Note: the PDK is modified. The flow below ran on ASAP7 with modified .lib files, in which the cells' delays, pin capacitances and power were randomly rescaled. The results are therefore not those of the original ASAP7. The other PDK files (.lef, .gds, wire RC) are unchanged.

<file path="config.mk">
export PLATFORM = asap7
export DESIGN_NAME = array_scan_unit_flat
export DESIGN_NICKNAME = d
export VERILOG_FILES = /design/src/rtl/zero_pkg.sv /design/src/rtl/array_scan_unit_if.sv /design/src/rtl/array_scan_compare.sv /design/src/rtl/array_scan_unit.sv /design/src/flat_wrapper.sv
export SDC_FILE = /design/constraint.sdc
export NUM_CORES = 1
export LEC_CHECK = 0
export ABC_AREA = 0
export BC_NLDM_LIB_FILES = /design/modified/asap7sc7p5t_AO_RVT_FF_nldm_211120.lib /design/modified/asap7sc7p5t_INVBUF_RVT_FF_nldm_220122.lib /design/modified/asap7sc7p5t_OA_RVT_FF_nldm_211120.lib /design/modified/asap7sc7p5t_SIMPLE_RVT_FF_nldm_211120.lib /design/modified/asap7sc7p5t_SEQ_RVT_FF_nldm_220123.lib
export BUFFER_PORTS_ARGS = -buffer_cell BUFx2_ASAP7_75t_R
export CORE_MARGIN = 1.5
export CORE_UTILIZATION = 38
export CORNER = BC
export CTS_BUF_LIST = BUFx4_ASAP7_75t_R
export DETAILED_ROUTE_END_ITERATION = 16
export GPL_TIMING_DRIVEN = 0
export PLACE_DENSITY_LB_ADDON = 0.05
export SLEW_MARGIN = 20
export SYNTH_ARGS = -nofsm -noshare
export SYNTH_HDL_FRONTEND = slang
export SYNTH_HIERARCHICAL = 1
export SYNTH_MINIMUM_KEEP_SIZE = 0
export SYNTH_SLANG_ARGS = --single-unit
</file>
<file path="constraint.sdc">
# times in ps, capacitances in fF
create_clock -name clock -period 810 [get_ports clock]
set_input_delay 162 -clock clock [delete_from_list [all_inputs] [get_ports clock]]
set_output_delay 162 -clock clock [all_outputs]
set_load 1 [all_outputs]
</file>
<file path="src/rtl/zero_pkg.sv">
// Shared definitions for the zero VM datapath and the array scan engine.
// Holds the heap element width, the per-array area size and the scan mode/state encodings
// so the VM and the scan unit always agree on them.
package zero_pkg;

  localparam int unsigned MemoryElementWidth = 12;
  localparam int unsigned NArea              = 10;

  typedef logic [MemoryElementWidth-1:0] elem_t;

  typedef enum logic [1:0] {
    COUNT_GREATER = 2'd0,
    COUNT_LESS    = 2'd1,
    COUNT_EQUAL   = 2'd2,
    INDEX_EQUAL   = 2'd3
  } scan_mode_t;

  typedef enum logic [1:0] {
    IDLE   = 2'd0,
    SIZE   = 2'd1,
    SCAN   = 2'd2,
    FINISH = 2'd3
  } scan_state_t;

endpackage

</file>
<file path="src/rtl/array_scan_unit_if.sv">
// Request/memory bundle between the VM (master) and the array scan unit (slave).
//   start/mode/array/key    : request from the VM
//   size_rd/size_addr/data  : arraySizes read port (data valid the cycle after size_rd)
//   heap_rd/heap_addr/data  : heap read port (data valid the cycle after heap_rd)
//   busy/done/result/err    : status and answer back to the VM
interface array_scan_unit_if
  import zero_pkg::*;
#(
  parameter int unsigned HeapAddrWidth = $clog2(2000 * NArea)
);

  logic                     start;
  logic [1:0]               mode;
  elem_t                    array;
  elem_t                    key;
  logic                     size_rd;
  elem_t                    size_addr;
  elem_t                    size_data;
  logic                     heap_rd;
  logic [HeapAddrWidth-1:0] heap_addr;
  elem_t                    heap_data;
  logic                     busy;
  logic                     done;
  elem_t                    result;
  logic                     err;

  modport master (
    output start, mode, array, key, size_data, heap_data,
    input  size_rd, size_addr, heap_rd, heap_addr, busy, done, result, err
  );

  modport slave (
    input  start, mode, array, key, size_data, heap_data,
    output size_rd, size_addr, heap_rd, heap_addr, busy, done, result, err
  );

endinterface

</file>
<file path="src/rtl/array_scan_compare.sv">
// Element/key comparator for the array scan engine. Keeps the mode decode out of the FSM.
//   mode_i    : scan mode
//   element_i : heap element being examined
//   key_i     : comparison key
//   match_o   : element satisfies the mode's predicate (unsigned compare)
module array_scan_compare
  import zero_pkg::*;
(
  input  scan_mode_t mode_i,
  input  elem_t      element_i,
  input  elem_t      key_i,
  output logic       match_o
);

  always_comb begin
    match_o = 1'b0;
    unique case (mode_i)
      COUNT_GREATER:            match_o = (element_i > key_i);
      COUNT_LESS:               match_o = (element_i < key_i);
      COUNT_EQUAL, INDEX_EQUAL: match_o = (element_i == key_i);
    endcase
  end

endmodule

</file>
<file path="src/rtl/array_scan_unit.sv">
// Multi-cycle engine for arrayCountGreater/Less/Equal and arrayIndex.
// Reads the array size, then streams up to NArea heap elements one per cycle, returning a count
// or a 1-based index.
//   clock, reset : single clock, synchronous active-high reset
//   bus (slave)  : request, arraySizes/heap read ports and status (see array_scan_unit_if)
module array_scan_unit
  import zero_pkg::*;
#(
  parameter int unsigned NArrays       = 2000,
  parameter int unsigned HeapAddrWidth = $clog2(NArrays * NArea)
) (
  input logic              clock,
  input logic              reset,
  array_scan_unit_if.slave bus
);

  scan_state_t              state_q, state_d;
  scan_mode_t               mode_q, mode_d;
  elem_t                    array_q, array_d;
  elem_t                    key_q, key_d;
  elem_t                    n_q, n_d, n_cur;
  elem_t                    rd_idx_q, rd_idx_d;
  elem_t                    cmp_idx_q, cmp_idx_d;
  elem_t                    count_q, count_d;
  elem_t                    result_q, result_d;
  logic                     err_q, err_d;
  logic                     vld_q;
  logic [HeapAddrWidth-1:0] base_q, base_d;
  logic                     match, hit;
  logic                     size_rd, heap_rd, busy, done;

  array_scan_compare u_compare (
    .mode_i    (mode_q),
    .element_i (bus.heap_data),
    .key_i     (key_q),
    .match_o   (match)
  );

  // Size arrives during the first SCAN cycle, which is the only SCAN cycle with no read issued yet.
  always_comb begin
    if (rd_idx_q == '0) begin
      n_cur = (bus.size_data > elem_t'(NArea)) ? elem_t'(NArea) : bus.size_data;
    end else begin
      n_cur = n_q;
    end
  end

  // vld_q marks the cycle in which the element for index cmp_idx_q is on heap_data.
  assign hit = vld_q & match;

  always_comb begin
    state_d   = state_q;
    mode_d    = mode_q;
    array_d   = array_q;
    key_d     = key_q;
    n_d       = n_q;
    rd_idx_d  = rd_idx_q;
    cmp_idx_d = cmp_idx_q;
    count_d   = count_q;
    result_d  = result_q;
    err_d     = err_q;
    base_d    = base_q;
    size_rd   = 1'b0;
    heap_rd   = 1'b0;
    busy      = 1'b0;
    done      = 1'b0;

    unique case (state_q)
      IDLE: begin
        if (bus.start) begin
          mode_d    = scan_mode_t'(bus.mode);
          array_d   = bus.array;
          key_d     = bus.key;
          base_d    = HeapAddrWidth'(bus.array) * HeapAddrWidth'(NArea);
          count_d   = '0;
          rd_idx_d  = '0;
          cmp_idx_d = '0;
          if (32'(bus.array) >= NArrays) begin
            result_d = '0;
            err_d    = 1'b1;
            state_d  = FINISH;
          end else begin
            state_d = SIZE;
          end
        end
      end

      SIZE: begin
        busy    = 1'b1;
        size_rd = 1'b1;
        state_d = SCAN;
      end

      SCAN: begin
        busy = 1'b1;
        n_d  = n_cur;
        if (vld_q) begin
          cmp_idx_d = cmp_idx_q + elem_t'(1);
        end
        if ((mode_q == INDEX_EQUAL) && hit) begin
          // Stop issuing reads; any read already in flight is dropped.
          result_d = cmp_idx_q + elem_t'(1);
          err_d    = 1'b0;
          state_d  = FINISH;
        end else begin
          if ((mode_q != INDEX_EQUAL) && hit) begin
            count_d = count_q + elem_t'(1);
          end
          if (rd_idx_q < n_cur) begin
            heap_rd  = 1'b1;
            rd_idx_d = rd_idx_q + elem_t'(1);
          end
          if (cmp_idx_d == n_cur) begin
            result_d = (mode_q == INDEX_EQUAL) ? '0 : count_d;
            err_d    = 1'b0;
            state_d  = FINISH;
          end
        end
      end

      FINISH: begin
        done    = 1'b1;
        state_d = IDLE;
      end
    endcase
  end

  always_ff @(posedge clock) begin
    if (reset) begin
      state_q   <= IDLE;
      mode_q    <= COUNT_GREATER;
      array_q   <= '0;
      key_q     <= '0;
      n_q       <= '0;
      rd_idx_q  <= '0;
      cmp_idx_q <= '0;
      count_q   <= '0;
      result_q  <= '0;
      err_q     <= 1'b0;
      vld_q     <= 1'b0;
      base_q    <= '0;
    end else begin
      state_q   <= state_d;
      mode_q    <= mode_d;
      array_q   <= array_d;
      key_q     <= key_d;
      n_q       <= n_d;
      rd_idx_q  <= rd_idx_d;
      cmp_idx_q <= cmp_idx_d;
      count_q   <= count_d;
      result_q  <= result_d;
      err_q     <= err_d;
      vld_q     <= heap_rd;
      base_q    <= base_d;
    end
  end

  assign bus.size_rd   = size_rd;
  assign bus.size_addr = array_q;
  assign bus.heap_rd   = heap_rd;
  assign bus.heap_addr = base_q + HeapAddrWidth'(rd_idx_q);
  assign bus.busy      = busy;
  assign bus.done      = done;
  assign bus.result    = result_q;
  assign bus.err       = err_q;

endmodule

</file>
<file path="src/flat_wrapper.sv">
// flat-port wrapper written by rule: the top's interface ports become plain ports
module array_scan_unit_flat import zero_pkg::*;
#(
  parameter int unsigned NArrays       = 2000,
  parameter int unsigned HeapAddrWidth = $clog2(NArrays * NArea)
)
  (clock, reset, bus_start, bus_mode, bus_array, bus_key, bus_size_data, bus_heap_data, bus_size_rd, bus_size_addr, bus_heap_rd, bus_heap_addr, bus_busy, bus_done, bus_result, bus_err);
  array_scan_unit_if #(.HeapAddrWidth(HeapAddrWidth)) bus_i ();
  input logic clock;
  input logic reset;
  input wire logic [$bits(bus_i.start)-1:0] bus_start;
  input wire logic [$bits(bus_i.mode)-1:0] bus_mode;
  input wire logic [$bits(bus_i.array)-1:0] bus_array;
  input wire logic [$bits(bus_i.key)-1:0] bus_key;
  input wire logic [$bits(bus_i.size_data)-1:0] bus_size_data;
  input wire logic [$bits(bus_i.heap_data)-1:0] bus_heap_data;
  output wire logic [$bits(bus_i.size_rd)-1:0] bus_size_rd;
  output wire logic [$bits(bus_i.size_addr)-1:0] bus_size_addr;
  output wire logic [$bits(bus_i.heap_rd)-1:0] bus_heap_rd;
  output wire logic [$bits(bus_i.heap_addr)-1:0] bus_heap_addr;
  output wire logic [$bits(bus_i.busy)-1:0] bus_busy;
  output wire logic [$bits(bus_i.done)-1:0] bus_done;
  output wire logic [$bits(bus_i.result)-1:0] bus_result;
  output wire logic [$bits(bus_i.err)-1:0] bus_err;
  assign bus_i.start = bus_start;
  assign bus_i.mode = bus_mode;
  assign bus_i.array = bus_array;
  assign bus_i.key = bus_key;
  assign bus_i.size_data = bus_size_data;
  assign bus_i.heap_data = bus_heap_data;
  assign bus_size_rd = bus_i.size_rd;
  assign bus_size_addr = bus_i.size_addr;
  assign bus_heap_rd = bus_i.heap_rd;
  assign bus_heap_addr = bus_i.heap_addr;
  assign bus_busy = bus_i.busy;
  assign bus_done = bus_i.done;
  assign bus_result = bus_i.result;
  assign bus_err = bus_i.err;
  array_scan_unit #(.NArrays(NArrays), .HeapAddrWidth(HeapAddrWidth)) u_core (.clock(clock), .reset(reset), .bus(bus_i));
endmodule
</file>
<file path="asap7_excerpts/config.mk">
# Some lines of asap7/config.mk
# The design's config.mk overrides what is set with ?=.
export DONT_USE_CELLS          = *x1p*_ASAP7* *xp*_ASAP7*
export DONT_USE_CELLS          += SDF* ICG*
export IO_PLACER_H             ?= M4
export IO_PLACER_V             ?= M5
export PLACE_DENSITY ?= 0.60
export MIN_ROUTING_LAYER       ?= M2
export MIN_CLK_ROUTING_LAYER   ?= M4
export MAX_ROUTING_LAYER       ?= M7
</file>
<file path="asap7_excerpts/tech.lef">
# Some lines of asap7/lef/asap7_tech_1x_201209.lef
LAYER M1
  TYPE ROUTING ;
  DIRECTION VERTICAL ;
  PITCH 0.036 ;
  WIDTH 0.018 ;
END M1
LAYER M2
  TYPE ROUTING ;
  DIRECTION HORIZONTAL ;
  WIDTH 0.018 ;
  PITCH 0.045 0.036 ;
END M2
LAYER M3
  TYPE ROUTING ;
  DIRECTION VERTICAL ;
  PITCH 0.036 ;
  WIDTH 0.018 ;
END M3
LAYER M4
  TYPE ROUTING ;
  DIRECTION HORIZONTAL ;
  PITCH 0.048 ;
  WIDTH 0.024 ;
END M4
LAYER M5
  TYPE ROUTING ;
  DIRECTION VERTICAL ;
  PITCH 0.048 ;
  WIDTH 0.024 ;
END M5
LAYER M6
  TYPE ROUTING ;
  DIRECTION HORIZONTAL ;
  PITCH 0.064 ;
  WIDTH 0.032 ;
END M6
LAYER M7
  TYPE ROUTING ;
  DIRECTION VERTICAL ;
  PITCH 0.064 ;
  WIDTH 0.032 ;
  TYPE ROUTING ;
  DIRECTION VERTICAL ;
END M7
# Some lines of asap7/lef/asap7sc7p5t_28_R_1x_220121a.lef
SITE asap7sc7p5t
  CLASS CORE ;
  SIZE 0.054 BY 0.270 ;
END asap7sc7p5t
</file>
<file path="asap7_excerpts/setRC.tcl">
# Some lines of asap7/setRC.tcl
# kohm/um and fF/um, for estimates until the routed wires are extracted.
set_layer_rc -layer M2 -resistance 4.62311E-02 -capacitance 1.84542E-01
set_layer_rc -layer M3 -resistance 3.63251E-02 -capacitance 1.53955E-01
set_layer_rc -layer M4 -resistance 2.03083E-02 -capacitance 1.89434E-01
set_layer_rc -layer M5 -resistance 1.93005E-02 -capacitance 1.71593E-01
set_layer_rc -layer M6 -resistance 1.18619E-02 -capacitance 1.76146E-01
set_layer_rc -layer M7 -resistance 1.25311E-02 -capacitance 1.47030E-01
set_wire_rc -signal -resistance 3.23151E-02 -capacitance 1.73323E-01
set_wire_rc -clock -resistance 5.13971E-02 -capacitance 1.44549E-01
</file>
<file path="asap7_excerpts/modified/cells.lib">
/* Modified .lib (not the original ASAP7 values) */
/* Excerpt of the modified library that the flow read. It holds, for a selection of cell families,
   the type with the most total area after synthesis of run 1. It also covers part of the worst
   setup path after layout of run 1. Some of that path's arcs have their delay table, with only the
   index points near the path's slews and loads. Of an arc's conditions, only those that set its
   delay on the path are kept. The other tables are samples, cut to their first index points. All
   files have the units and conditions of the first. Other cells, attributes and tables are omitted.
   */
/* /design/modified/asap7sc7p5t_AO_RVT_FF_nldm_211120.lib (modified) */
library (asap7sc7p5t_AO_RVT_FF_nldm_211120) {
  delay_model : table_lookup;
  capacitive_load_unit (1,ff);
  leakage_power_unit : "1pW";
  time_unit : "1ps";
  voltage_unit : "1V";
  nom_voltage : 0.77;
  lu_table_template (delay_template_7x7_x1) {
    variable_1 : input_net_transition;
    variable_2 : total_output_net_capacitance;
  }
  cell (AO21x1_ASAP7_75t_R) {
    area : 0.08748;
    leakage_power () {
      value : 134.505;
    }
    pin (Y) {
      direction : output;
      function : "(A1 * A2) + (B)";
      timing () {
        related_pin : "A1";
        timing_sense : positive_unate;
        timing_type : combinational;
        cell_fall (delay_template_7x7_x1) {
          index_1 ("5, 10, 20");
          index_2 ("0.72, 1.44");
          values ( \
            "12.8314, 14.797", \
            "14.1746, 16.1391", \
            "16.7633, 18.7438" \
          );
        }
      }
    }
    pin (A1) {
      direction : input;
      capacitance : 0.452606;
      rise_capacitance : 0.452606;
      fall_capacitance : 0.446466;
    }
    pin (A2) {
      direction : input;
      capacitance : 0.462946;
      rise_capacitance : 0.462946;
      fall_capacitance : 0.462821;
    }
    pin (B) {
      direction : input;
      capacitance : 0.463158;
      rise_capacitance : 0.457577;
      fall_capacitance : 0.463158;
    }
  }
}
/* /design/modified/asap7sc7p5t_INVBUF_RVT_FF_nldm_220122.lib (modified) */
library (asap7sc7p5t_INVBUF_RVT_FF_nldm_211120) {
  lu_table_template (delay_template_7x7_x1) {
    variable_1 : input_net_transition;
    variable_2 : total_output_net_capacitance;
  }
  cell (BUFx2_ASAP7_75t_R) {
    area : 0.0729;
    leakage_power () {
      value : 136.556;
    }
    pin (Y) {
      direction : output;
      function : "A";
      timing () {
        related_pin : "A";
        timing_sense : positive_unate;
        timing_type : combinational;
        cell_rise (delay_template_7x7_x1) {
          index_1 ("10, 20, 40");
          index_2 ("1.44, 2.88");
          values ( \
            "13.0813, 15.1805", \
            "15.568, 17.6542", \
            "18.9441, 21.0974" \
          );
        }
      }
    }
    pin (A) {
      direction : input;
      capacitance : 0.438552;
      rise_capacitance : 0.438552;
      fall_capacitance : 0.438297;
    }
  }
  cell (INVx1_ASAP7_75t_R) {
    area : 0.04374;
    leakage_power () {
      value : 41.0964;
    }
    pin (Y) {
      direction : output;
      function : "!A";
      timing () {
        related_pin : "A";
        timing_sense : negative_unate;
        timing_type : combinational;
        cell_rise (delay_template_7x7_x1) {
          index_1 ("5, 10");
          index_2 ("0.72, 1.44, 2.88");
          values ( \
            "8.80318, 12.1505, 18.705", \
            "11.3083, 15.0008, 21.5258" \
          );
        }
      }
    }
    pin (A) {
      direction : input;
      capacitance : 0.533298;
      rise_capacitance : 0.533269;
      fall_capacitance : 0.533298;
    }
  }
}
/* /design/modified/asap7sc7p5t_OA_RVT_FF_nldm_211120.lib (modified) */
library (asap7sc7p5t_OA_RVT_FF_nldm_211120) {
  lu_table_template (delay_template_7x7_x1) {
    variable_1 : input_net_transition;
    variable_2 : total_output_net_capacitance;
  }
  power_lut_template (power_template_7x7_x1) {
    variable_1 : input_transition_time;
    variable_2 : total_output_net_capacitance;
  }
  cell (OA211x2_ASAP7_75t_R) {
    area : 0.11664;
    leakage_power () {
      value : 198.865;
    }
    pin (Y) {
      direction : output;
      function : "(A1 * B * C) + (A2 * B * C)";
      internal_power () {
        related_pin : "C";
        when : "(!A1 * A2 * B)";
        rise_power (power_template_7x7_x1) {
          index_1 ("5, 10");
          index_2 ("1.44, 2.88");
          values ( \
            "0.285408, 0.292869", \
            "0.282761, 0.28997" \
          );
        }
      }
    }
    pin (A1) {
      direction : input;
      capacitance : 0.508696;
      rise_capacitance : 0.504441;
      fall_capacitance : 0.508696;
    }
    pin (A2) {
      direction : input;
      capacitance : 0.536194;
      rise_capacitance : 0.535863;
      fall_capacitance : 0.536194;
    }
    pin (B) {
      direction : input;
      capacitance : 0.410796;
      rise_capacitance : 0.410796;
      fall_capacitance : 0.404474;
    }
    pin (C) {
      direction : input;
      capacitance : 0.420425;
      rise_capacitance : 0.420425;
      fall_capacitance : 0.412793;
    }
  }
  cell (OAI21x1_ASAP7_75t_R) {
    area : 0.11664;
    pin (Y) {
      direction : output;
      function : "(!A1 * !A2) + (!B)";
      timing () {
        related_pin : "B";
        timing_sense : negative_unate;
        timing_type : combinational;
        when : "(!A1 * A2)";
        cell_fall (delay_template_7x7_x1) {
          index_1 ("20, 40");
          index_2 ("1.44, 2.88");
          values ( \
            "16.7866, 21.7838", \
            "21.173, 27.6807" \
          );
        }
      }
    }
    pin (A1) {
      direction : input;
      capacitance : 1.16486;
      rise_capacitance : 1.16486;
      fall_capacitance : 1.15142;
    }
    pin (A2) {
      direction : input;
      capacitance : 1.01418;
      rise_capacitance : 1.01295;
      fall_capacitance : 1.01418;
    }
    pin (B) {
      direction : input;
      capacitance : 1.29616;
      rise_capacitance : 1.29557;
      fall_capacitance : 1.29616;
    }
  }
}
/* /design/modified/asap7sc7p5t_SIMPLE_RVT_FF_nldm_211120.lib (modified) */
library (asap7sc7p5t_SIMPLE_RVT_FF_nldm_250407) {
  lu_table_template (delay_template_7x7) {
    variable_1 : input_net_transition;
    variable_2 : total_output_net_capacitance;
  }
  power_lut_template (power_template_7x7) {
    variable_1 : input_transition_time;
    variable_2 : total_output_net_capacitance;
  }
  cell (AND2x2_ASAP7_75t_R) {
    area : 0.08748;
    cell_leakage_power : 106.012;
    leakage_power () {
      value : 106.012;
    }
    pin (Y) {
      direction : output;
      function : "(A * B)";
      timing () {
        related_pin : "B";
        timing_sense : positive_unate;
        timing_type : combinational;
        cell_fall (delay_template_7x7) {
          index_1 ("5, 10");
          index_2 ("2.88, 5.76, 11.52");
          values ( \
            "15.5257, 19.1933, 25.8718", \
            "17.1023, 20.7732, 27.47" \
          );
        }
      }
    }
    pin (A) {
      direction : input;
      capacitance : 0.480698;
      rise_capacitance : 0.480698;
      fall_capacitance : 0.471101;
    }
    pin (B) {
      direction : input;
      capacitance : 0.490459;
      rise_capacitance : 0.489718;
      fall_capacitance : 0.490459;
    }
  }
  cell (MAJx2_ASAP7_75t_R) {
    area : 0.13122;
    cell_leakage_power : 309.776;
    leakage_power () {
      value : 309.776;
    }
    pin (Y) {
      direction : output;
      function : "(A * B) + (A * C) + (B * C)";
      timing () {
        related_pin : "A";
        timing_sense : positive_unate;
        timing_type : combinational;
        cell_rise (delay_template_7x7) {
          index_1 ("5, 10, 20");
          index_2 ("1.44, 2.88");
          values ( \
            "24.9512, 28.8115", \
            "27.1198, 30.9741", \
            "31.4095, 35.2524" \
          );
        }
      }
    }
    pin (A) {
      direction : input;
      capacitance : 0.660089;
      rise_capacitance : 0.660089;
      fall_capacitance : 0.659783;
    }
    pin (B) {
      direction : input;
      capacitance : 1.2507;
      rise_capacitance : 1.23965;
      fall_capacitance : 1.2507;
    }
    pin (C) {
      direction : input;
      capacitance : 1.07706;
      rise_capacitance : 1.07451;
      fall_capacitance : 1.07706;
    }
  }
  cell (NAND2x1_ASAP7_75t_R) {
    area : 0.08748;
    cell_leakage_power : 124.139;
    leakage_power () {
      value : 124.139;
    }
    pin (Y) {
      direction : output;
      function : "(!A) + (!B)";
    }
    pin (A) {
      direction : input;
      capacitance : 0.744496;
      rise_capacitance : 0.744496;
      fall_capacitance : 0.721264;
    }
    pin (B) {
      direction : input;
      capacitance : 0.745579;
      rise_capacitance : 0.744469;
      fall_capacitance : 0.745579;
    }
  }
  cell (NAND3x2_ASAP7_75t_R) {
    area : 0.2916;
    pin (Y) {
      direction : output;
      function : "(!A) + (!B) + (!C)";
      timing () {
        related_pin : "B";
        timing_sense : negative_unate;
        timing_type : combinational;
        cell_rise (delay_template_7x7) {
          index_1 ("20, 40");
          index_2 ("1.44, 2.88");
          values ( \
            "23.4221, 27.2995", \
            "31.0978, 36.0522" \
          );
        }
      }
    }
    pin (A) {
      direction : input;
      capacitance : 1.99486;
      rise_capacitance : 1.98786;
      fall_capacitance : 1.99486;
    }
    pin (B) {
      direction : input;
      capacitance : 1.94645;
      rise_capacitance : 1.94645;
      fall_capacitance : 1.88451;
    }
    pin (C) {
      direction : input;
      capacitance : 1.80594;
      rise_capacitance : 1.80594;
      fall_capacitance : 1.73882;
    }
  }
  cell (NOR2x1_ASAP7_75t_R) {
    area : 0.08748;
    cell_leakage_power : 107.801;
    leakage_power () {
      value : 107.801;
    }
    pin (Y) {
      direction : output;
      function : "(!A * !B)";
    }
    pin (A) {
      direction : input;
      capacitance : 0.958707;
      rise_capacitance : 0.92642;
      fall_capacitance : 0.958707;
    }
    pin (B) {
      direction : input;
      capacitance : 0.971687;
      rise_capacitance : 0.971687;
      fall_capacitance : 0.969962;
    }
  }
  cell (NOR3x1_ASAP7_75t_R) {
    area : 0.16038;
    pin (Y) {
      direction : output;
      function : "(!A * !B * !C)";
      timing () {
        related_pin : "A";
        timing_sense : negative_unate;
        timing_type : combinational;
        cell_rise (delay_template_7x7) {
          index_1 ("5, 10, 20, 40");
          index_2 ("1.44, 2.88, 5.76");
          values ( \
            "9.76305, 14.1791, 22.7998", \
            "11.3102, 15.7386, 24.3984", \
            "13.9624, 19.0407, 27.7284", \
            "17.3551, 23.801, 34.317" \
          );
        }
      }
    }
    pin (A) {
      direction : input;
      capacitance : 1.263;
      rise_capacitance : 1.263;
      fall_capacitance : 1.25886;
    }
    pin (B) {
      direction : input;
      capacitance : 1.22891;
      rise_capacitance : 1.18555;
      fall_capacitance : 1.22891;
    }
    pin (C) {
      direction : input;
      capacitance : 1.19434;
      rise_capacitance : 1.14626;
      fall_capacitance : 1.19434;
    }
  }
  cell (OR3x1_ASAP7_75t_R) {
    area : 0.08748;
    cell_leakage_power : 97.561;
    leakage_power () {
      value : 97.561;
    }
    pin (Y) {
      direction : output;
      function : "(A) + (B) + (C)";
    }
    pin (A) {
      direction : input;
      capacitance : 0.483734;
      rise_capacitance : 0.483734;
      fall_capacitance : 0.482826;
    }
    pin (B) {
      direction : input;
      capacitance : 0.453758;
      rise_capacitance : 0.44508;
      fall_capacitance : 0.453758;
    }
    pin (C) {
      direction : input;
      capacitance : 0.478238;
      rise_capacitance : 0.468541;
      fall_capacitance : 0.478238;
    }
  }
  cell (OR4x1_ASAP7_75t_R) {
    area : 0.10206;
    pin (Y) {
      direction : output;
      function : "(A) + (B) + (C) + (D)";
      timing () {
        related_pin : "A";
        timing_sense : positive_unate;
        timing_type : combinational;
        cell_fall (delay_template_7x7) {
          index_1 ("10, 20");
          index_2 ("0.72, 1.44");
          values ( \
            "30.4838, 34.3414", \
            "34.1081, 37.9469" \
          );
        }
      }
    }
    pin (A) {
      direction : input;
      capacitance : 0.486128;
      rise_capacitance : 0.486128;
      fall_capacitance : 0.484981;
    }
    pin (B) {
      direction : input;
      capacitance : 0.454097;
      rise_capacitance : 0.445587;
      fall_capacitance : 0.454097;
    }
    pin (C) {
      direction : input;
      capacitance : 0.453127;
      rise_capacitance : 0.443753;
      fall_capacitance : 0.453127;
    }
    pin (D) {
      direction : input;
      capacitance : 0.466528;
      rise_capacitance : 0.456336;
      fall_capacitance : 0.466528;
    }
  }
  cell (XNOR2x1_ASAP7_75t_R) {
    area : 0.17496;
    pin (Y) {
      direction : output;
      function : "(A * B) + (!A * !B)";
      timing () {
        related_pin : "A";
        timing_sense : positive_unate;
        timing_type : combinational;
        when : "B";
        cell_fall (delay_template_7x7) {
          index_1 ("5, 10");
          index_2 ("0.72, 1.44, 2.88");
          values ( \
            "18.9156, 21.1582, 25.3522", \
            "21.092, 23.3692, 27.6263" \
          );
        }
      }
    }
    pin (A) {
      direction : input;
      capacitance : 1.5131;
      rise_capacitance : 1.47292;
      fall_capacitance : 1.5131;
    }
    pin (B) {
      direction : input;
      capacitance : 1.52932;
      rise_capacitance : 1.51645;
      fall_capacitance : 1.52932;
    }
  }
  cell (XNOR2x2_ASAP7_75t_R) {
    area : 0.16038;
    cell_leakage_power : 179.063;
    leakage_power () {
      value : 179.063;
    }
    pin (Y) {
      direction : output;
      function : "(A * B) + (!A * !B)";
      internal_power () {
        related_pin : "B";
        rise_power (power_template_7x7) {
          index_1 ("5, 10, 20");
          index_2 ("1.44, 2.88");
          values ( \
            "1.70408, 1.73097", \
            "1.6878, 1.71308", \
            "1.67793, 1.70372" \
          );
        }
      }
    }
    pin (A) {
      direction : input;
      capacitance : 0.974016;
      rise_capacitance : 0.968247;
      fall_capacitance : 0.974016;
    }
    pin (B) {
      direction : input;
      capacitance : 0.912906;
      rise_capacitance : 0.912906;
      fall_capacitance : 0.826395;
    }
  }
}
/* /design/modified/asap7sc7p5t_SEQ_RVT_FF_nldm_220123.lib (modified) */
library (asap7sc7p5t_SEQ_RVT_FF_nldm_220123) {
  lu_table_template (delay_template_7x7) {
    variable_1 : input_net_transition;
    variable_2 : total_output_net_capacitance;
  }
  power_lut_template (passive_power_template_7x1) {
    variable_1 : input_transition_time;
  }
  cell (DFFHQNx1_ASAP7_75t_R) {
    area : 0.2916;
    leakage_power () {
      value : 328.522;
    }
    pin (QN) {
      direction : output;
      function : "IQN";
      timing () {
        related_pin : "CLK";
        timing_sense : non_unate;
        timing_type : rising_edge;
        cell_rise (delay_template_7x7) {
          index_1 ("5, 10, 20");
          index_2 ("0.72, 1.44");
          values ( \
            "34.7675, 38.1988", \
            "36.3876, 39.7779", \
            "39.0285, 42.4618" \
          );
        }
      }
    }
    pin (CLK) {
      direction : input;
      capacitance : 0.396728;
      rise_capacitance : 0.393261;
      fall_capacitance : 0.396728;
      internal_power () {
        when : "(!D * !QN)";
        fall_power (passive_power_template_7x1) {
          index_1 ("5, 10");
          values ( \
            "0.729938, 0.724046" \
          );
        }
      }
    }
    pin (D) {
      direction : input;
      capacitance : 0.472226;
      rise_capacitance : 0.472226;
      fall_capacitance : 0.470635;
    }
    ff (IQN,IQNN) {
      clocked_on : "CLK";
      next_state : "!D";
    }
  }
}
</file>
Results with the modified .lib:
# Yosys cells after proc, flatten, opt, wreduce, memory -nomap -nowiden
# Cells that the tools add are included.
[totals] out_inout_bits=44 register_bits=104 inputBits=53
[op_classes] magnitude_cmp=5 mul=1 eq_ne=14 n_addsub=4 reduce_logical=14 n_mux=35 bitwise_logic=1
[ops] operator="$mux 12" n=14
[ops] operator="$pmux 12 s2" n=4
[ops] operator="$add 12x1->12 const B" n=3
[ops] operator="$eq 12x12->1" n=2
[ops] operator="$lt 12x12->1" n=2
[ops] operator="$add 15x12->15" n=1
[ops] operator="$mul 12x3->14 const B" n=1
[ops] operator="$ge 12x11->1 const B" n=1
[ops] operator="$gt 12x12->1" n=1
[ops] operator="$gt 12x4->1 const B" n=1
[ops] operator="$logic_not 12->1" n=1
[ops] operator="$mux 1" n=10
[ops] operator="$eq 2x2->1 const B" n=4
[ops] operator="$mux 2" n=4
[ops] operator="$pmux 2 s4" n=1
[ops] operator="$reduce_and 4->1" n=2
[ops] operator="$ne 2x2->1 const B" n=3
[ops] operator="$reduce_and 2->1" n=3
[ops] operator="$eq 2x1->1 const B" n=2
[ops] operator="$logic_not 2->1" n=2
[ops] operator="$ne 2x1->1 const B" n=2
[ops] operator="$reduce_or 2->1" n=2
[ops] operator="$ne 3x1->1 const B" n=1
[ops] operator="$pmux 1 s3" n=1
[ops] operator="other kinds (5)" n=6

# Logic depth before layout (Yosys ltp)
# Gate-level depths: netlist of run 1.
[depth] depth_word=10 depth_mapped=20 depth_no_buf=18

# By module
# The synthesis of run 1 kept the hierarchy.
[by_module_without_submodules] module="array_scan_unit" cells_each=834 area_per_inst_um2=103.256 seq_area_each_um2=29.743 n_inst=1
[by_module_without_submodules] module="array_scan_compare" cells_each=61 area_per_inst_um2=6.182 seq_area_each_um2=0.000 n_inst=1

# Least setup slack after synthesis of run 1
# Ideal clock, no wire load.
[synth_timing] path_kind="input to register" startpoint="input port bus_heap_data[6]" endpoint="register u_core.result_q[11] (netlist: u_core/bus.result[11])" path_stages=16 t_arrival_ps=620.8 setup_slack_ps=173.7 required_ps=794.6 path_cell_list="XNOR2x1 OA211x2 NAND3x2 OA211x2 AO221x1 BUFx3 INVx1 OR5x1 OR3x1 OR3x1 OR4x1 OR3x1 XNOR2x1 OA21x2 OR3x1 AOI21x1"
[synth_via] elab_chain_len=9 word_cells_on_any_way=14 classes_between="order compare (2); eq/ne (2); mux (6); bitwise (1); reduce/logical (3)"
[synth_lines] item="start: declaration" line="flat_wrapper.sv:16" rtl="input wire logic [$bits(bus_i.heap_data)-1:0] bus_heap_data;"
[synth_lines] item="$lt 12x12->1, or another cell as far along" line="array_scan_compare.sv:19" rtl="COUNT_LESS: match_o = (element_i < key_i);"
[synth_lines] item="$pmux 1 s3 *" line="array_scan_compare.sv:17" rtl="unique case (mode_i)"
[synth_lines] item="net u_core.match" line="array_scan_unit.sv:29" rtl="logic match, hit;"
[synth_lines] item="$and 1x1->1 *" line="array_scan_unit.sv:49" rtl="assign hit = vld_q & match;"
[synth_lines] item="$logic_and 1x1->1" line="array_scan_unit.sv:106" rtl="if ((mode_q != INDEX_EQUAL) && hit) begin"
[synth_lines] item="$mux 12" line="array_scan_unit.sv:106"
[synth_lines] item="$mux 12" line="array_scan_unit.sv:114" rtl="result_d = (mode_q == INDEX_EQUAL) ? '0 : count_d;"
[synth_lines] item="$mux 12" line="array_scan_unit.sv:113" rtl="if (cmp_idx_d == n_cur) begin"
[synth_lines] item="$mux 12" line="array_scan_unit.sv:100" rtl="if ((mode_q == INDEX_EQUAL) && hit) begin"
[synth_lines] item="$pmux 12 s2" line="array_scan_unit.sv:68" rtl="unique case (state_q)"
[synth_lines] item="end signal: assignment" line="array_scan_unit.sv:151" rtl="result_q <= result_d;"
[synth_lines] item="end: declaration" line="array_scan_unit.sv:25" rtl="elem_t result_q, result_d;"
# Mark *: on every way through the listed nets, which the timed path passes. The rest lies on a longest branch. The select of a mux whose other input is x is not followed.
# A chain may end at the register's enable or synchronous reset.

# Final worst setup path of run 1
[layout_timing] startpoint="input port bus_heap_data[6]" endpoint="output port bus_heap_rd"
[layout_via] elab_chain_len=6 word_cells_on_any_way=8 classes_between="order compare (2); eq/ne (1); mux (3); bitwise (1); reduce/logical (1)"
[layout_lines] item="$lt 12x12->1, or another cell as far along" line="array_scan_compare.sv:19"
[layout_lines] item="$pmux 1 s3 *" line="array_scan_compare.sv:17"
[layout_lines] item="net u_core.match" line="array_scan_unit.sv:29"
[layout_lines] item="$and 1x1->1 *" line="array_scan_unit.sv:49"
[layout_lines] item="$logic_and 1x1->1 *" line="array_scan_unit.sv:100"
[layout_lines] item="$mux 1 *" line="array_scan_unit.sv:100"
[layout_lines] item="$mux 1 *" line="array_scan_unit.sv:68"
[layout_lines] item="end: declaration" line="flat_wrapper.sv:19" rtl="output wire logic [$bits(bus_i.heap_rd)-1:0] bus_heap_rd;"
# Mark *: on every way through the listed nets, which the timed path passes. The rest lies on a longest branch.

# The excerpt's cells in the synthesized netlist of run 1
[synth_cells_by_type] cell_type="DFFHQNx1" n=102 total_area_um2=29.743
[synth_cells_by_type] cell_type="XNOR2x2" n=51 total_area_um2=8.179
[synth_cells_by_type] cell_type="OA211x2" n=50 total_area_um2=5.832
[synth_cells_by_type] cell_type="BUFx2" n=72 total_area_um2=5.249
[synth_cells_by_type] cell_type="INVx1" n=108 total_area_um2=4.724
[synth_cells_by_type] cell_type="AO21x1" n=53 total_area_um2=4.636
[synth_cells_by_type] cell_type="OR3x1" n=49 total_area_um2=4.287
[synth_cells_by_type] cell_type="AND2x2" n=46 total_area_um2=4.024
[synth_cells_by_type] cell_type="NAND2x1" n=46 total_area_um2=4.024
[synth_cells_by_type] cell_type="NOR2x1" n=41 total_area_um2=3.587
[synth_cells_by_type] cell_type="MAJx2" n=16 total_area_um2=2.100
[synth_cells_by_type] cell_type="OAI21x1" n=13 total_area_um2=1.516
[synth_cells_by_type] cell_type="OR4x1" n=14 total_area_um2=1.429
[synth_cells_by_type] cell_type="XNOR2x1" n=6 total_area_um2=1.050
[synth_cells_by_type] cell_type="NOR3x1" n=4 total_area_um2=0.642
[synth_cells_by_type] cell_type="NAND3x2" n=2 total_area_um2=0.583
[synth_cells_by_type] cell_type="other types (28)" n=222 total_area_um2=27.833
[synth_cells_by_type] cell_type="total" n=895 total_area_um2=109.437

# Slew, load and delay along the final worst setup path of run 1
# Extracted parasitics: loads include the wires, and delays are computed at the effective capacitance, not at the whole load.
[layout_launch] path_kind="input to output" port_arrival_ps=162.0
[layout_path_arcs] cell_type="BUFx2" arc="A -> Y" edge_in_out="fall -> fall" wire_delay_in_ps=0.0 input_transition_ps=0.1 output_load_fF=2.13 cell_delay_ps=11.7
[layout_path_arcs] cell_type="XNOR2x1" arc="A -> Y" edge_in_out="fall -> fall" wire_delay_in_ps=0.1 input_transition_ps=8.0 output_load_fF=0.54 cell_delay_ps=19.6
[layout_path_arcs] cell_type="OA211x2" arc="C -> Y" edge_in_out="fall -> fall" wire_delay_in_ps=0.1 input_transition_ps=15.9 output_load_fF=2.61 cell_delay_ps=47.0
[layout_path_arcs] cell_type="NAND3x2" arc="B -> Y" edge_in_out="fall -> rise" wire_delay_in_ps=0.4 input_transition_ps=20.4 output_load_fF=2.67 cell_delay_ps=26.9
[layout_path_arcs] cell_type="AOI21x1" arc="B -> Y" edge_in_out="rise -> fall" wire_delay_in_ps=0.2 input_transition_ps=31.3 output_load_fF=2.05 cell_delay_ps=12.2
[layout_path_arcs] cell_type="OR4x1" arc="A -> Y" edge_in_out="fall -> fall" wire_delay_in_ps=0.2 input_transition_ps=15.3 output_load_fF=0.54 cell_delay_ps=31.4
[layout_path_arcs] cell_type="AO221x1" arc="B1 -> Y" edge_in_out="fall -> fall" wire_delay_in_ps=0.0 input_transition_ps=11.7 output_load_fF=0.69 cell_delay_ps=18.5
[layout_path_arcs] cell_type="BUFx3" arc="A -> Y" edge_in_out="fall -> fall" wire_delay_in_ps=0.0 input_transition_ps=7.8 output_load_fF=2.28 cell_delay_ps=12.6
[layout_path_arcs] cell_type="AND2x2" arc="B -> Y" edge_in_out="fall -> fall" wire_delay_in_ps=0.3 input_transition_ps=6.8 output_load_fF=3.16 cell_delay_ps=16.3
[layout_path_arcs] cell_type="AO21x1" arc="A1 -> Y" edge_in_out="fall -> fall" wire_delay_in_ps=0.3 input_transition_ps=11.5 output_load_fF=0.47 cell_delay_ps=13.9
[layout_path_arcs] cell_type="BUFx2" arc="A -> Y" edge_in_out="fall -> fall" wire_delay_in_ps=0.0 input_transition_ps=6.4 output_load_fF=8.31 cell_delay_ps=20.3
[layout_path_arcs] cell_type="AO221x1" arc="C -> Y" edge_in_out="fall -> fall" wire_delay_in_ps=1.3 input_transition_ps=23.2 output_load_fF=2.92 cell_delay_ps=28.6
[layout_path_arcs] cell_type="NOR3x1" arc="A -> Y" edge_in_out="fall -> rise" wire_delay_in_ps=0.3 input_transition_ps=18.0 output_load_fF=2.09 cell_delay_ps=15.6
[layout_path_arcs] cell_type="OAI21x1" arc="B -> Y" edge_in_out="rise -> fall" wire_delay_in_ps=0.2 input_transition_ps=22.9 output_load_fF=1.57 cell_delay_ps=17.8
[layout_path_arcs] cell_type="AND2x2" arc="A -> Y" edge_in_out="fall -> fall" wire_delay_in_ps=0.2 input_transition_ps=21.4 output_load_fF=2.47 cell_delay_ps=20.8
[layout_path_arcs] cell_type="INVx1" arc="A -> Y" edge_in_out="fall -> rise" wire_delay_in_ps=0.2 input_transition_ps=9.8 output_load_fF=0.45 cell_delay_ps=9.8
[layout_path_arcs] cell_type="BUFx2" arc="A -> Y" edge_in_out="rise -> rise" wire_delay_in_ps=0.0 input_transition_ps=10.2 output_load_fF=1.16 cell_delay_ps=12.7
[layout_path_end] t_arrival_ps=501.8 required_ps=648.0 setup_slack_ps=146.2

Results with the modified .lib:
==> results.md, run 1 <==
- Outcome: finished, final reports clean
- Setup TNS: 0 ps
- VDD IR max: 0.00117 V
- Area added between synthesis and finish: 10.9%
- Maximum frequency from static timing analysis: about 1500 MHz
- Hold bufs inserted after CTS: 0
- Required time of the worst setup path: 648 ps
- Leakage power: roughly 140 nW
- Fraction of power spent switching nets: 0.276
- Number of global-route vias before repair: 7262
- Fraction of final layout cells sized beyond drive strength 1: 0.454
- Clock latency at the later pin of the worst-skew pair: 44 ps
- Synthesized netlist cell count: 895
- Overall via count from detail_route: 8038
- Final weighted congestion in routability-driven placement: 0.560
- Worst min path class: flop to flop
- Remaining routing DRC violations: 0
- Reg2Reg Launch Point: u_core/key_q[11]
- IO Port Bufs: 91
- Synthesized area per cell: 0.122 sq um
- Vias per cell: about 7.1
- Post-layout minimum cycle time: roughly 660 ps
- Clock share of power: 0.214
- Worst slew pin tran: 113 ps
- Biggest fanout along the worst timing path: 9
- CTS HTree Levels: 3
- Cell at the slowest stage of the critical path: OA211x2_ASAP7_75t_R
- Net count, final: 1057
- Pwr dens: 4170 nW/um^2
- Wire length of the first global-routing pass: about 4000 um
- Final clock skew: 3.52 ps
- Total nets after synthesis: 955
- Core Area: 284 sq um
- Critical R2R Capture: u_core/bus.result[10]
- Number of warnings reported in the yosys synthesis log: 34
- Buffers from clock root to sink, at most: 2
- Clk pin slew, worst setup/hold paths: 19 ps
- TritonCTS clock tree: built
- Final number of hold-violating endpoints: 0
- Number of nets with antenna violations after routing: 0
- Busiest metal layer after global routing: M2
- Final Total Pwr: 0.506 mW
- GRT Resource Usage Total: 0.0767
- Gate power share: 0.367
- Wire per inst: approximately 2.3 um
- Netlist area before placement: 109 sq um
- Number of library cell types mapped by synthesis: 44
- Starting density of the core: 0.386
- CTS Buf Count: 9
- Worst Path Arrival: 502 ps
- Top-level port count: 97
- Final Max Tran Viols: 0
- Number of gates resized after CTS: 0
- Seq/Total Area, Yosys: 0.272
- Switching pwr: 0.140 mW
- M3 Usage GRT: 0.148
- Total die area: ~400 sq um
- Unrepaired setup endpoints after global routing: false
- Critical Setup Path Class: input port to output pin
- Worst Reg2Reg Path Length in Cells: 19
- Portion of the clock cycle consumed by the worst path in the final layout: 0.820
- Critical Path Most Common Cell: BUFx2_ASAP7_75t_R
- Starting DRT DRC Count: 171
- Category of the worst setup path capture point: output pin
- Worst hold stages: 2
- Clk Tree Root Cell: BUFx4_ASAP7_75t_R
- Delay of the slowest cell on the worst path: approximately 47 ps
- M2 capacity usage during global routing: 0.186
- FF-to-FF setup slack: about 230 ps
- Worst setup SP type: input port
- Width of the chip: 20.0 um
- Row cnt: between 60 and 70
- Routed Wire Length: around 2600 um
- Sequential share of power: 0.419
- Overall die height: 20.0 um
- Maximum capacitance violations: 0
- Inserted Diodes: 0
- Number of buffers inserted to repair setup after CTS: 0
- Global-route M4 utilization: 0.0253
- End of the critical path: bus_heap_rd
- Largest net degree at the start of global routing: 18
- Final HPWL DP: 1990 um
- Internal power consumption: 0.367 mW
- Number of setup violations in the final report: 0
- Detailed Routing Iterations Pass 1: 4
- Synthesis-stage register bit count: 102
- CP cell instances: BUFx2 -> XNOR2x1 -> OA211x2 -> NAND3x2 -> AOI21x1 -> OR4x1 -> AO221x1 -> BUFx3 -> AND2x2 -> AO21x1 -> BUFx2 -> AO221x1 -> NOR3x1 -> OAI21x1 -> AND2x2 -> INVx1 -> BUFx2
- Commonest non-fill, non-tap cells in the layout: 163 x BUFx2_ASAP7_75t_R, 108 x INVx1_ASAP7_75t_R, 102 x DFFHQNx1_ASAP7_75t_R, 53 x AO21x1_ASAP7_75t_R, 51 x XNOR2x2_ASAP7_75t_R
- Worst setup path start: bus_heap_data[6]
- Slew Limit Headroom: 0.646
- Global-route congestion overflow total: 0
- Clock sink count: 102
- Most common cell after layout, fill and taps aside: BUFx2_ASAP7_75t_R
## cells by family after synthesis
| group | count (synthesis) | share of synthesized area |
|---|---|---|
| compound gates | 223 | 0.238 |
| fa+ha+maj | 23 | 0.0322 |
| xor+xnor | 83 | 0.122 |
| simple gates | 275 | 0.235 |
| flops | 102 | 0.272 |
| buf+inv | 189 | 0.0999 |
## cell usage after synthesis
| cell type | number | area share |
|---|---|---|
| AND2x2_ASAP7_75t_R | 46 | 0.037 |
| OAI22x1_ASAP7_75t_R | 9 | 0.012 |
| AOI211x1_ASAP7_75t_R | 2 | 0.0032 |
| OA31x2_ASAP7_75t_R | 6 | 0.012 |
| OR2x4_ASAP7_75t_R | 1 | 0.0011 |
| BUFx3_ASAP7_75t_R | 6 | 0.0048 |
| NOR2x1_ASAP7_75t_R | 41 | 0.033 |
| OA33x2_ASAP7_75t_R | 1 | 0.0013 |
| XNOR2x1_ASAP7_75t_R | 6 | 0.0096 |
| OR4x1_ASAP7_75t_R | 14 | 0.013 |
| AO21x1_ASAP7_75t_R | 53 | 0.042 |
| AND3x1_ASAP7_75t_R | 23 | 0.018 |
| AND4x2_ASAP7_75t_R | 2 | 0.0021 |
| OAI21x1_ASAP7_75t_R | 13 | 0.014 |
| OR3x1_ASAP7_75t_R | 49 | 0.039 |
| FAx1_ASAP7_75t_R | 7 | 0.013 |
| INVx1_ASAP7_75t_R | 108 | 0.043 |
| NAND2x1_ASAP7_75t_R | 46 | 0.037 |
| AO32x1_ASAP7_75t_R | 10 | 0.011 |
| AND4x1_ASAP7_75t_R | 16 | 0.015 |
| AO211x2_ASAP7_75t_R | 1 | 0.0021 |
| BUFx6f_ASAP7_75t_R | 3 | 0.0040 |
| OA21x2_ASAP7_75t_R | 36 | 0.034 |
| XNOR2x2_ASAP7_75t_R | 51 | 0.075 |
| NOR3x1_ASAP7_75t_R | 4 | 0.0059 |
| OA22x2_ASAP7_75t_R | 2 | 0.0027 |
| AO22x1_ASAP7_75t_R | 10 | 0.012 |
| AO221x1_ASAP7_75t_R | 8 | 0.011 |
| AO21x2_ASAP7_75t_R | 1 | 0.00093 |
| BUFx2_ASAP7_75t_R | 72 | 0.048 |
| AO31x2_ASAP7_75t_R | 5 | 0.011 |
| NAND2x2_ASAP7_75t_R | 1 | 0.0013 |
| XOR2x2_ASAP7_75t_R | 26 | 0.038 |
| MAJx2_ASAP7_75t_R | 16 | 0.019 |
| NAND3x1_ASAP7_75t_R | 1 | 0.0015 |
| OR5x1_ASAP7_75t_R | 6 | 0.0064 |
| AOI21x1_ASAP7_75t_R | 16 | 0.017 |
| OR2x2_ASAP7_75t_R | 18 | 0.014 |
| DFFHQNx1_ASAP7_75t_R | 102 | 0.27 |
| OR3x2_ASAP7_75t_R | 1 | 0.00093 |
| AND5x1_ASAP7_75t_R | 3 | 0.0032 |
| NOR2x2_ASAP7_75t_R | 1 | 0.0013 |
| OA211x2_ASAP7_75t_R | 50 | 0.053 |
| NAND3x2_ASAP7_75t_R | 2 | 0.0053 |
## layer usage
| metal | routed length, um | vias up |
|---|---|---|
| M7 | 0 | - |
| M6 | 0 | 0 |
| M5 | 47 | 0 |
| M4 | 167 | 51 |
| M3 | 1190 | 318 |
| M2 | 1150 | 4459 |
| M1 | - | 3210 |
## how the worst min path moves through the flow
stage	start	endpoint	slack (ps)
CTS	u_core/bus.result[0]	u_core/bus.result[0]	42
global placement	u_core/bus.result[0]	u_core/bus.result[0]	42
global route	u_core/bus.result[0]	u_core/bus.result[0]	42
floorplan	u_core/n_q[4]	u_core/n_q[4]	40
finish	u_core/bus.result[9]	u_core/bus.result[9]	42
detailed placement	u_core/bus.result[9]	u_core/bus.result[9]	42
## registers in the layout, summed over array words and instances (netlist names)
| signal | count |
|---|---|
| u_core/state_q | 2 |
| u_core/base_q | 12 |
| u_core/mode_q | 2 |
| u_core/cmp_idx_q | 12 |
| u_core/bus.result | 12 |
| u_core/count_q | 12 |
| u_core/rd_idx_q | 12 |
| u_core/bus.err | 1 |
| u_core/n_q | 12 |
| u_core/vld_q | 1 |
| u_core/bus.size_addr | 12 |
| u_core/key_q | 12 |
## through the flow
stage	util	hold WS (ps)	cells	instance area, sq um	setup WS (ps)
final	0.428	41.8	1126	121	146
after CTS	0.428	42.0	1126	121	144
after global routing	0.428	42.4	1126	121	132
after floorplan	-	39.6	895	109	174
after global placement	0.422	41.7	1110	120	118
after detailed placement	0.422	41.6	1110	120	118
## critical path, delay by kind of cell
family          cells  cell delay, ps
buf+inv             5              67
simple gates        5             111
xor+xnor            1              20
compound gates      6             138
## power groups by stage
stage	Sequential, mW	Combinational [mW]	Clock (mW)
floorplan	0.219	0.148	0
global placement	0.219	0.188	0
detailed placement	0.219	0.187	0
CTS	0.212	0.188	0.110
global route	0.212	0.195	0.115
finish	0.212	0.186	0.108
## cell type report
class / count / area [sq um]
Multi-Input combinational cell: 604 / 68.8
Fill cell: 1572 / 162
Clock buffer: 9 / 0.919
Tap cell: 124 / 3.62
Timing Repair Buffer: 91 / 6.63
Clock inverter: 7 / 0.787
Sequential cell: 102 / 29.7
Inverter: 108 / 4.72
Buffer: 81 / 6.21
(Power assumes the default switching activity.)
==> run 2, diff against run 1 <==
==> constraint.sdc (replaced) <==
# times in ps, capacitances in fF
create_clock -name clock -period 530 [get_ports clock]
set_input_delay 106 -clock clock [delete_from_list [all_inputs] [get_ports clock]]
set_output_delay 106 -clock clock [all_outputs]
set_load 1 [all_outputs]
Results with the modified .lib:
==> results.md, run 2 (synthesis results as in run 1) <==
- Fraction of final layout cells sized beyond drive strength 1: 0.482 (was 0.454)
- Hold bufs inserted after CTS: 0 (unchanged)
- VDD IR max: 0.00196 V (was 0.00117 V)
- Required time of the worst setup path: 424 ps (was 648 ps)
- CTS Buf Count: 9 (unchanged)
- Portion of the clock cycle consumed by the worst path in the final layout: 1.04
- Category of the worst setup path capture point: output pin (unchanged)
- IO Port Bufs: 91 (unchanged)
- CP bufs+invs: 3 (was 5)
- Failing checks: negative setup slack
- Unrepaired setup endpoints after global routing: true (was false)
- Maximum capacitance violations: 0 (unchanged)
- Clock sink count: 102 (unchanged)
- Worst setup SP type: flop (was input port)
- Setup slack of the critical path after layout: -19.3 ps (was 146 ps)
- Pwr dens: 6270 nW/um^2 (was 4170 nW/um^2)
- Routed Wire Length: 2620 um (was 2550 um)
- Remaining routing DRC violations: 0 (unchanged)
- Clk pin slew, worst setup/hold paths: 19 ps (about the same)
- Commonest non-fill, non-tap cells in the layout: 155 x BUFx2_ASAP7_75t_R, 101 x INVx1_ASAP7_75t_R, 100 x DFFHQNx1_ASAP7_75t_R, 52 x AO21x1_ASAP7_75t_R, 51 x XNOR2x2_ASAP7_75t_R (was 163 x BUFx2_ASAP7_75t_R, 108 x INVx1_ASAP7_75t_R, 102 x DFFHQNx1_ASAP7_75t_R, 53 x AO21x1_ASAP7_75t_R, 51 x XNOR2x2_ASAP7_75t_R)
- CTS HTree Levels: 3 (unchanged)
- Overall die height: 20.0 um (unchanged)
- Delay of the slowest cell on the worst path: 41 ps (was 47 ps)
- Critical Path Most Common Cell: MAJx2_ASAP7_75t_R (was BUFx2_ASAP7_75t_R)
- Number of setup violations in the final report: 1 (was 0)
- Top-level port count: 97 (unchanged)
- Finished Layout Cells: 1158 (was 1126)
- Final number of hold-violating endpoints: 0 (unchanged)
- Core Area: 284 sq um (unchanged)
- GRT Resource Usage Total: 0.0778 (was 0.0767)
- Clock latency at the later pin of the worst-skew pair: 44 ps (about the same)
- Cell count after placement: 1110 (unchanged)
- Leakage power: 143 nW (was 135 nW)
- Clk Tree Root Cell: BUFx4_ASAP7_75t_R (unchanged)
- Worst slew pin tran: 112 ps (was 113 ps)
- Worst min path class: flop to flop (unchanged)
- Final clock skew: 3.66 ps (was 3.52 ps)
- Maximum frequency from static timing analysis: about 1800 MHz
- Vias per cell: 6.99 (was 7.14)
- Width of the chip: 20.0 um (unchanged)
- Final weighted congestion in routability-driven placement: 0.559 (was 0.560)
- Largest delay share family, worst path: adder cells (was compound AO/OA/AOI/OAI gates)
- Net count, final: 1089 (was 1057)
- Inserted Diodes: 0 (unchanged)
- Total die area: 399 sq um (unchanged)
- Worst slack after detailed placement: -94.6 ps (was 118 ps)
- Outcome: finished, violations left (was finished, final reports clean)
- Filler cell count in the final layout: 1562 (was 1572)
- Worst Path Arrival: 443 ps (was 502 ps)
- Biggest fanout along the worst timing path: 2 (was 9)
- Number of nets with antenna violations after routing: 0 (unchanged)
- Global-route congestion overflow total: 0 (unchanged)
- Detailed Routing Iterations Pass 1: 4 (unchanged)
- Critical Setup Path Class: flop to output pin (was input port to output pin)
- Post-layout minimum cycle time: 549 ps
- Number of global-route vias before repair: 7487 (was 7262)
- CP cell instances: BUFx3 -> OA31x2 -> NOR2x1 -> MAJx2 -> FAx1 -> BUFx3 -> MAJx2 -> MAJx2 -> MAJx2 -> MAJx2 -> MAJx2 -> MAJx2 -> XNOR2x2 -> BUFx3 (was BUFx2 -> XNOR2x1 -> OA211x2 -> NAND3x2 -> AOI21x1 -> OR4x1 -> AO221x1 -> BUFx3 -> AND2x2 -> AO21x1 -> BUFx2 -> AO221x1 -> NOR3x1 -> OAI21x1 -> AND2x2 -> INVx1 -> BUFx2)
- Slew Limit Headroom: 0.649 (was 0.646)
- Buffers from clock root to sink, at most: 2 (unchanged)
- Final HPWL DP: 2010 um (was 1990 um)
- Most common cell after layout, fill and taps aside: BUFx2_ASAP7_75t_R (unchanged)
- Wire length of the first global-routing pass: 4010 um (was 3970 um)
- TritonCTS clock tree: built (unchanged)
- Final Max Tran Viols: 0 (unchanged)
- Largest net degree at the start of global routing: 17 (was 18)
- Overall via count from detail_route: 8098 (was 8038)
- Row cnt: 62 (unchanged)
- Starting DRT DRC Count: 135 (was 171)
- FF-to-FF setup slack: 11 ps (was 231 ps)
- Wire per inst: 2.26 um (about the same)
- Cell at the slowest stage of the critical path: DFFHQNx1_ASAP7_75t_R (was OA211x2_ASAP7_75t_R)
- Starting density of the core: 0.386 (unchanged)
- Area added between synthesis and finish: 13.8% (was 10.9%)
[run 2: changes by cell type in the layout (fill, tap and decap cells not counted), sizes merged]
cell,delta
BUF,+32
INV,+1
CKINVDC,-1
[run 2: final timing paths]
check,start,to,cells after the start
setup / recovery,u_core/rd_idx_q[2],bus_heap_addr[11],14
hold / removal,u_core/bus.result[0],u_core/bus.result[0],2
setup reg to reg,u_core/key_q[6],u_core/bus.result[11],18
hold reg to reg,u_core/bus.result[0],u_core/bus.result[0],2
[run 2: worst reg2reg max path, stage by stage (launching register included)]
cell and delay [ps]:
DFFHQNx1_ASAP7_75t_R 41, INVx2_ASAP7_75t_R 15, XNOR2x1_ASAP7_75t_R 24, OA211x2_ASAP7_75t_R 45, NAND3x2_ASAP7_75t_R 26, BUFx3_ASAP7_75t_R 15, OA211x2_ASAP7_75t_R 26, AO221x1_ASAP7_75t_R 17
BUFx3_ASAP7_75t_R 13, INVx2_ASAP7_75t_R 8, OR5x1_ASAP7_75t_R 38, OR3x1_ASAP7_75t_R 35, OR3x1_ASAP7_75t_R 32, OR4x2_ASAP7_75t_R 43, OR3x1_ASAP7_75t_R 41, XNOR2x1_ASAP7_75t_R 28
OA21x2_ASAP7_75t_R 27, OR3x1_ASAP7_75t_R 29, AOI21x1_ASAP7_75t_R 8
[run 2: timing repair]
| item | 4_1_cts | 5_1_grt |
|---|---|---|
| gates resized for setup | 19 | 8 |
| endpoints found under the setup margin | 7 | 5 |
| setup buffers | 24 | 9 |
| pin swaps | 17 | 15 |
[run 2: where the power goes]
group	internal [mW]	switching, mW
Clock	0.0720	0.0876
Sequential	0.316	0.00799
Combinational	0.181	0.116
Total	0.569	0.212
[run 2: area by class of cell]
type,count,area (sq um),share of cell area
flip-flops and latches,102,29.8,0.239
clock inverters,7,0.510,0.00410
multi-input cells,604,68.8,0.553
plain buffers,80,6.23,0.0500
inverters,108,4.83,0.0387
clock buffers,9,0.919,0.00738
repair buffers,124,9.83,0.0789
well taps,124,3.62,0.0290
[run 2: metrics by stage]
step | hold WS (ps) | setup TNS (ps) | area [sq um] | total power, mW | util
3_3_place_gp | 41.9 | -493 | 120 | 0.622 | 0.422
3_5_place_dp | 41.8 | -487 | 120 | 0.622 | 0.422
4_1_cts | 42.2 | -29.1 | 124 | 0.786 | 0.436
5_1_grt | 43.7 | -48.5 | 125 | 0.806 | 0.439
6_report | 41.9 | -19.3 | 125 | 0.781 | 0.439
2_1_floorplan | 39.6 | -114 | 109 | 0.560 | -
[run 2: layer usage]
layer	track usage	up-vias	routed length (um)
M7	0	-	0
M6	0	0	0
M5	0.0154	0	56
M4	0.0253	52	175
M3	0.152	312	1230
M2	0.186	4457	1150
M1	-	3277	-
==> run 3, diff against run 2 <==
--- a/config.mk
+++ b/config.mk
@@ -15,6 +15,7 @@
 export DETAILED_ROUTE_END_ITERATION = 16
 export GPL_TIMING_DRIVEN = 0
 export PLACE_DENSITY_LB_ADDON = 0.05
+export SETUP_SLACK_MARGIN = 15.0
 export SLEW_MARGIN = 20
 export SYNTH_ARGS = -nofsm -noshare
 export SYNTH_HDL_FRONTEND = slang
Results with the modified .lib:
==> results.md, run 3 (synthesis results as in run 1) <==
- Area added between synthesis and finish: 14.1% (was 13.8%)
- Clk pin slew, worst setup/hold paths: 19 ps (about the same)
- Failing checks: negative setup slack (unchanged)
- Worst setup SP type: flop (unchanged)
- Final clock skew: 3.66 ps (about the same)
- Detailed Routing Iterations Pass 1: 4 (unchanged)
- Share of the core filled with cells in the final layout: 0.440 (was 0.439)
- Starting density of the core: 0.386 (unchanged)
- Critical Path Most Common Cell: MAJx2_ASAP7_75t_R (unchanged)
- Fraction of final layout cells sized beyond drive strength 1: 0.482 (unchanged)
- VDD IR max: 0.00198 V (was 0.00196 V)
- Wire per inst: 2.26 um (about the same)
- Number of setup violations in the final report: 1 (unchanged)
- Commonest non-fill, non-tap cells in the layout: 154 x BUFx2_ASAP7_75t_R, 101 x INVx1_ASAP7_75t_R, 100 x DFFHQNx1_ASAP7_75t_R, 53 x AO21x1_ASAP7_75t_R, 51 x XNOR2x2_ASAP7_75t_R (was 155 x BUFx2_ASAP7_75t_R, 101 x INVx1_ASAP7_75t_R, 100 x DFFHQNx1_ASAP7_75t_R, 52 x AO21x1_ASAP7_75t_R, 51 x XNOR2x2_ASAP7_75t_R)
- CTS Buf Count: 9 (unchanged)
- IO Port Bufs: 91 (unchanged)
- Critical Setup Path Class: flop to output pin (unchanged)
- Overall via count from detail_route: 8108 (was 8098)
- Starting DRT DRC Count: 124 (was 135)
- CTS HTree Levels: 3 (unchanged)
- Maximum frequency from static timing analysis: 1820 MHz (about the same)
- Clock sink count: 102 (unchanged)
- Biggest fanout along the worst timing path: 2 (unchanged)
- GRT Resource Usage Total: 0.0780 (was 0.0778)
- Worst Reg2Reg Path Length in Cells: 17 (was 18)
- Slew Limit Headroom: 0.645 (was 0.649)
- TritonCTS clock tree: built (unchanged)
- Worst hold stages: 2 (unchanged)
- FF-to-FF setup slack: 13 ps (was 11 ps)
- Maximum capacitance violations: 0 (unchanged)
- Routed Wire Length: 2620 um (about the same)
- Overall die height: 20.0 um (unchanged)
- Most common cell after layout, fill and taps aside: BUFx2_ASAP7_75t_R (unchanged)
- Final HPWL DP: 2010 um (unchanged)
- Row cnt: 62 (unchanged)
- Worst min path class: flop to flop (unchanged)
- Inserted Diodes: 0 (unchanged)
- Worst slew pin tran: 114 ps (was 112 ps)
- Outcome: finished, violations left (unchanged)
- Final Total Pwr: 0.785 mW (was 0.781 mW)
- Leakage power: 144 nW (was 143 nW)
- Final weighted congestion in routability-driven placement: 0.559 (unchanged)
- Critical R2R Capture: u_core/bus.result[11] (unchanged)
- Worst Path Arrival: 444 ps (was 443 ps)
- Vias per cell: 7.00 (was 6.99)
- Unrepaired setup endpoints after global routing: true (unchanged)
- Category of the worst setup path capture point: output pin (unchanged)
- Number of nets with antenna violations after routing: 0 (unchanged)
- Total placed instance area: 120 sq um (unchanged)
- Final number of hold-violating endpoints: 0 (unchanged)
- Net count, final: 1089 (unchanged)
- Cell at the slowest stage of the critical path: DFFHQNx1_ASAP7_75t_R (unchanged)
- Delay of the slowest cell on the worst path: 41 ps (about the same)
- Final Max Tran Viols: 0 (unchanged)
- Pwr dens: 6280 nW/um^2 (was 6270 nW/um^2)
- Setup slack of the critical path after layout: -19.8 ps (was -19.3 ps)
- Total die area: 399 sq um (unchanged)
- Clock latency at the later pin of the worst-skew pair: 44 ps (about the same)
- Setup TNS: -19.8 ps (was -19.3 ps)
- Hold Path Origin: u_core/bus.result[0] (unchanged)
- Largest delay share family, worst path: adder cells (unchanged)
- Worst-case hold path end point: u_core/bus.result[0] (unchanged)
- Layout Cell Area excl Fill: 125 sq um (about the same)
- Filler cell count in the final layout: 1559 (was 1562)
- CP bufs+invs: 3 (unchanged)
- Core Area: 284 sq um (unchanged)
- Reg2Reg Launch Point: u_core/key_q[7] (was u_core/key_q[6])
- Global-route congestion overflow total: 0 (unchanged)
- Top-level port count: 97 (unchanged)
- Required time of the worst setup path: 424 ps (about the same)
- Largest net degree at the start of global routing: 17 (unchanged)
- CP cell instances: BUFx3 -> OA31x2 -> NOR2x1 -> MAJx2 -> FAx1 -> BUFx3 -> MAJx2 -> MAJx2 -> MAJx2 -> MAJx2 -> MAJx2 -> MAJx2 -> XNOR2x2 -> BUFx3 (unchanged)
- Clk Tree Root Cell: BUFx4_ASAP7_75t_R (unchanged)
- Remaining routing DRC violations: 0 (unchanged)
- Width of the chip: 20.0 um (unchanged)
- Buffers from clock root to sink, at most: 2 (unchanged)
- Wire length of the first global-routing pass: 4010 um (about the same)
- Number of global-route vias before repair: 7492 (was 7487)
- Post-layout minimum cycle time: 550 ps (was 549 ps)
- Hold bufs inserted after CTS: 0 (unchanged)
- Portion of the clock cycle consumed by the worst path in the final layout: 1.04 (about the same)
[run 3: worst max path at each step]
stage | start | to | slack, ps | cells after the start
final | u_core/rd_idx_q[2] | bus_heap_addr[11] | -20 | 14
after floorplan | bus_heap_data[11] | u_core/bus.result[11] | -39 | 18
after global routing | u_core/rd_idx_q[2] | bus_heap_addr[11] | -32 | 14
after global placement | bus_heap_data[11] | u_core/bus.result[10] | -95 | 19
after CTS | u_core/rd_idx_q[2] | bus_heap_addr[11] | -23 | 14
after detailed placement | bus_heap_data[11] | u_core/bus.result[10] | -95 | 19
[run 3: worst reg2reg max path, stage delays in order (launching register included)]
cell                  delay (ps)
DFFHQNx1_ASAP7_75t_R          41
INVx2_ASAP7_75t_R             15
XNOR2x1_ASAP7_75t_R           24
OA211x2_ASAP7_75t_R           45
NAND3x2_ASAP7_75t_R           29
OA211x2_ASAP7_75t_R           34
AO221x1_ASAP7_75t_R           16
BUFx3_ASAP7_75t_R             13
INVx2_ASAP7_75t_R              8
OR5x1_ASAP7_75t_R             38
OR3x1_ASAP7_75t_R             35
OR3x1_ASAP7_75t_R             32
OR4x2_ASAP7_75t_R             45
OR3x1_ASAP7_75t_R             41
XNOR2x1_ASAP7_75t_R           28
OA21x2_ASAP7_75t_R            27
OR3x1_ASAP7_75t_R             29
AOI21x1_ASAP7_75t_R            8
[run 3: layout make-up]
cell class	instances	area [sq um]	area share
plain buffers	81	6.37	0.0510
clock buffers	9	0.919	0.00735
clock inverters	7	0.510	0.00409
inverters	108	4.83	0.0386
multi-input cells	604	68.8	0.551
flip-flops and latches	102	29.8	0.238
well taps	124	3.62	0.0289
repair buffers	123	10.0	0.0804
[run 3: through the flow]
| stage | cells | setup slack [ps] | hold slack [ps] |
|---|---|---|---|
| 2_1_floorplan | 895 | -39.4 | 39.6 |
| 3_3_place_gp | 1110 | -95.2 | 41.9 |
| 4_1_cts | 1150 | -23.3 | 42.2 |
| 5_1_grt | 1158 | -31.6 | 43.7 |
| 6_report | 1158 | -19.8 | 42.1 |
| 3_5_place_dp | 1110 | -94.6 | 41.8 |
[run 3: per-layer routing]
metal | vias to the layer above | wire length [um] | GRT usage
M5 | 0 | 56 | 0.0154
M7 | - | 0 | 0
M1 | 3277 | - | -
M4 | 52 | 172 | 0.0253
M3 | 319 | 1230 | 0.152
M6 | 0 | 0 | 0
M2 | 4460 | 1160 | 0.186
[run 3: repair_timing]
action                                  4_1_cts  5_1_grt
gates resized for setup                      24       10
cloned                                        0        0
setup buffers                                24        8
pin swaps                                    13       26
endpoints found under the setup margin        9        6
[run 3: power breakdown]
| group | switching [mW] | total, mW | internal, mW |
|---|---|---|---|
| logic | 0.116 | 0.301 | 0.184 |
| registers | 0.00796 | 0.325 | 0.317 |
| clock network | 0.0875 | 0.159 | 0.0720 |
| total | 0.212 | 0.785 | 0.573 |
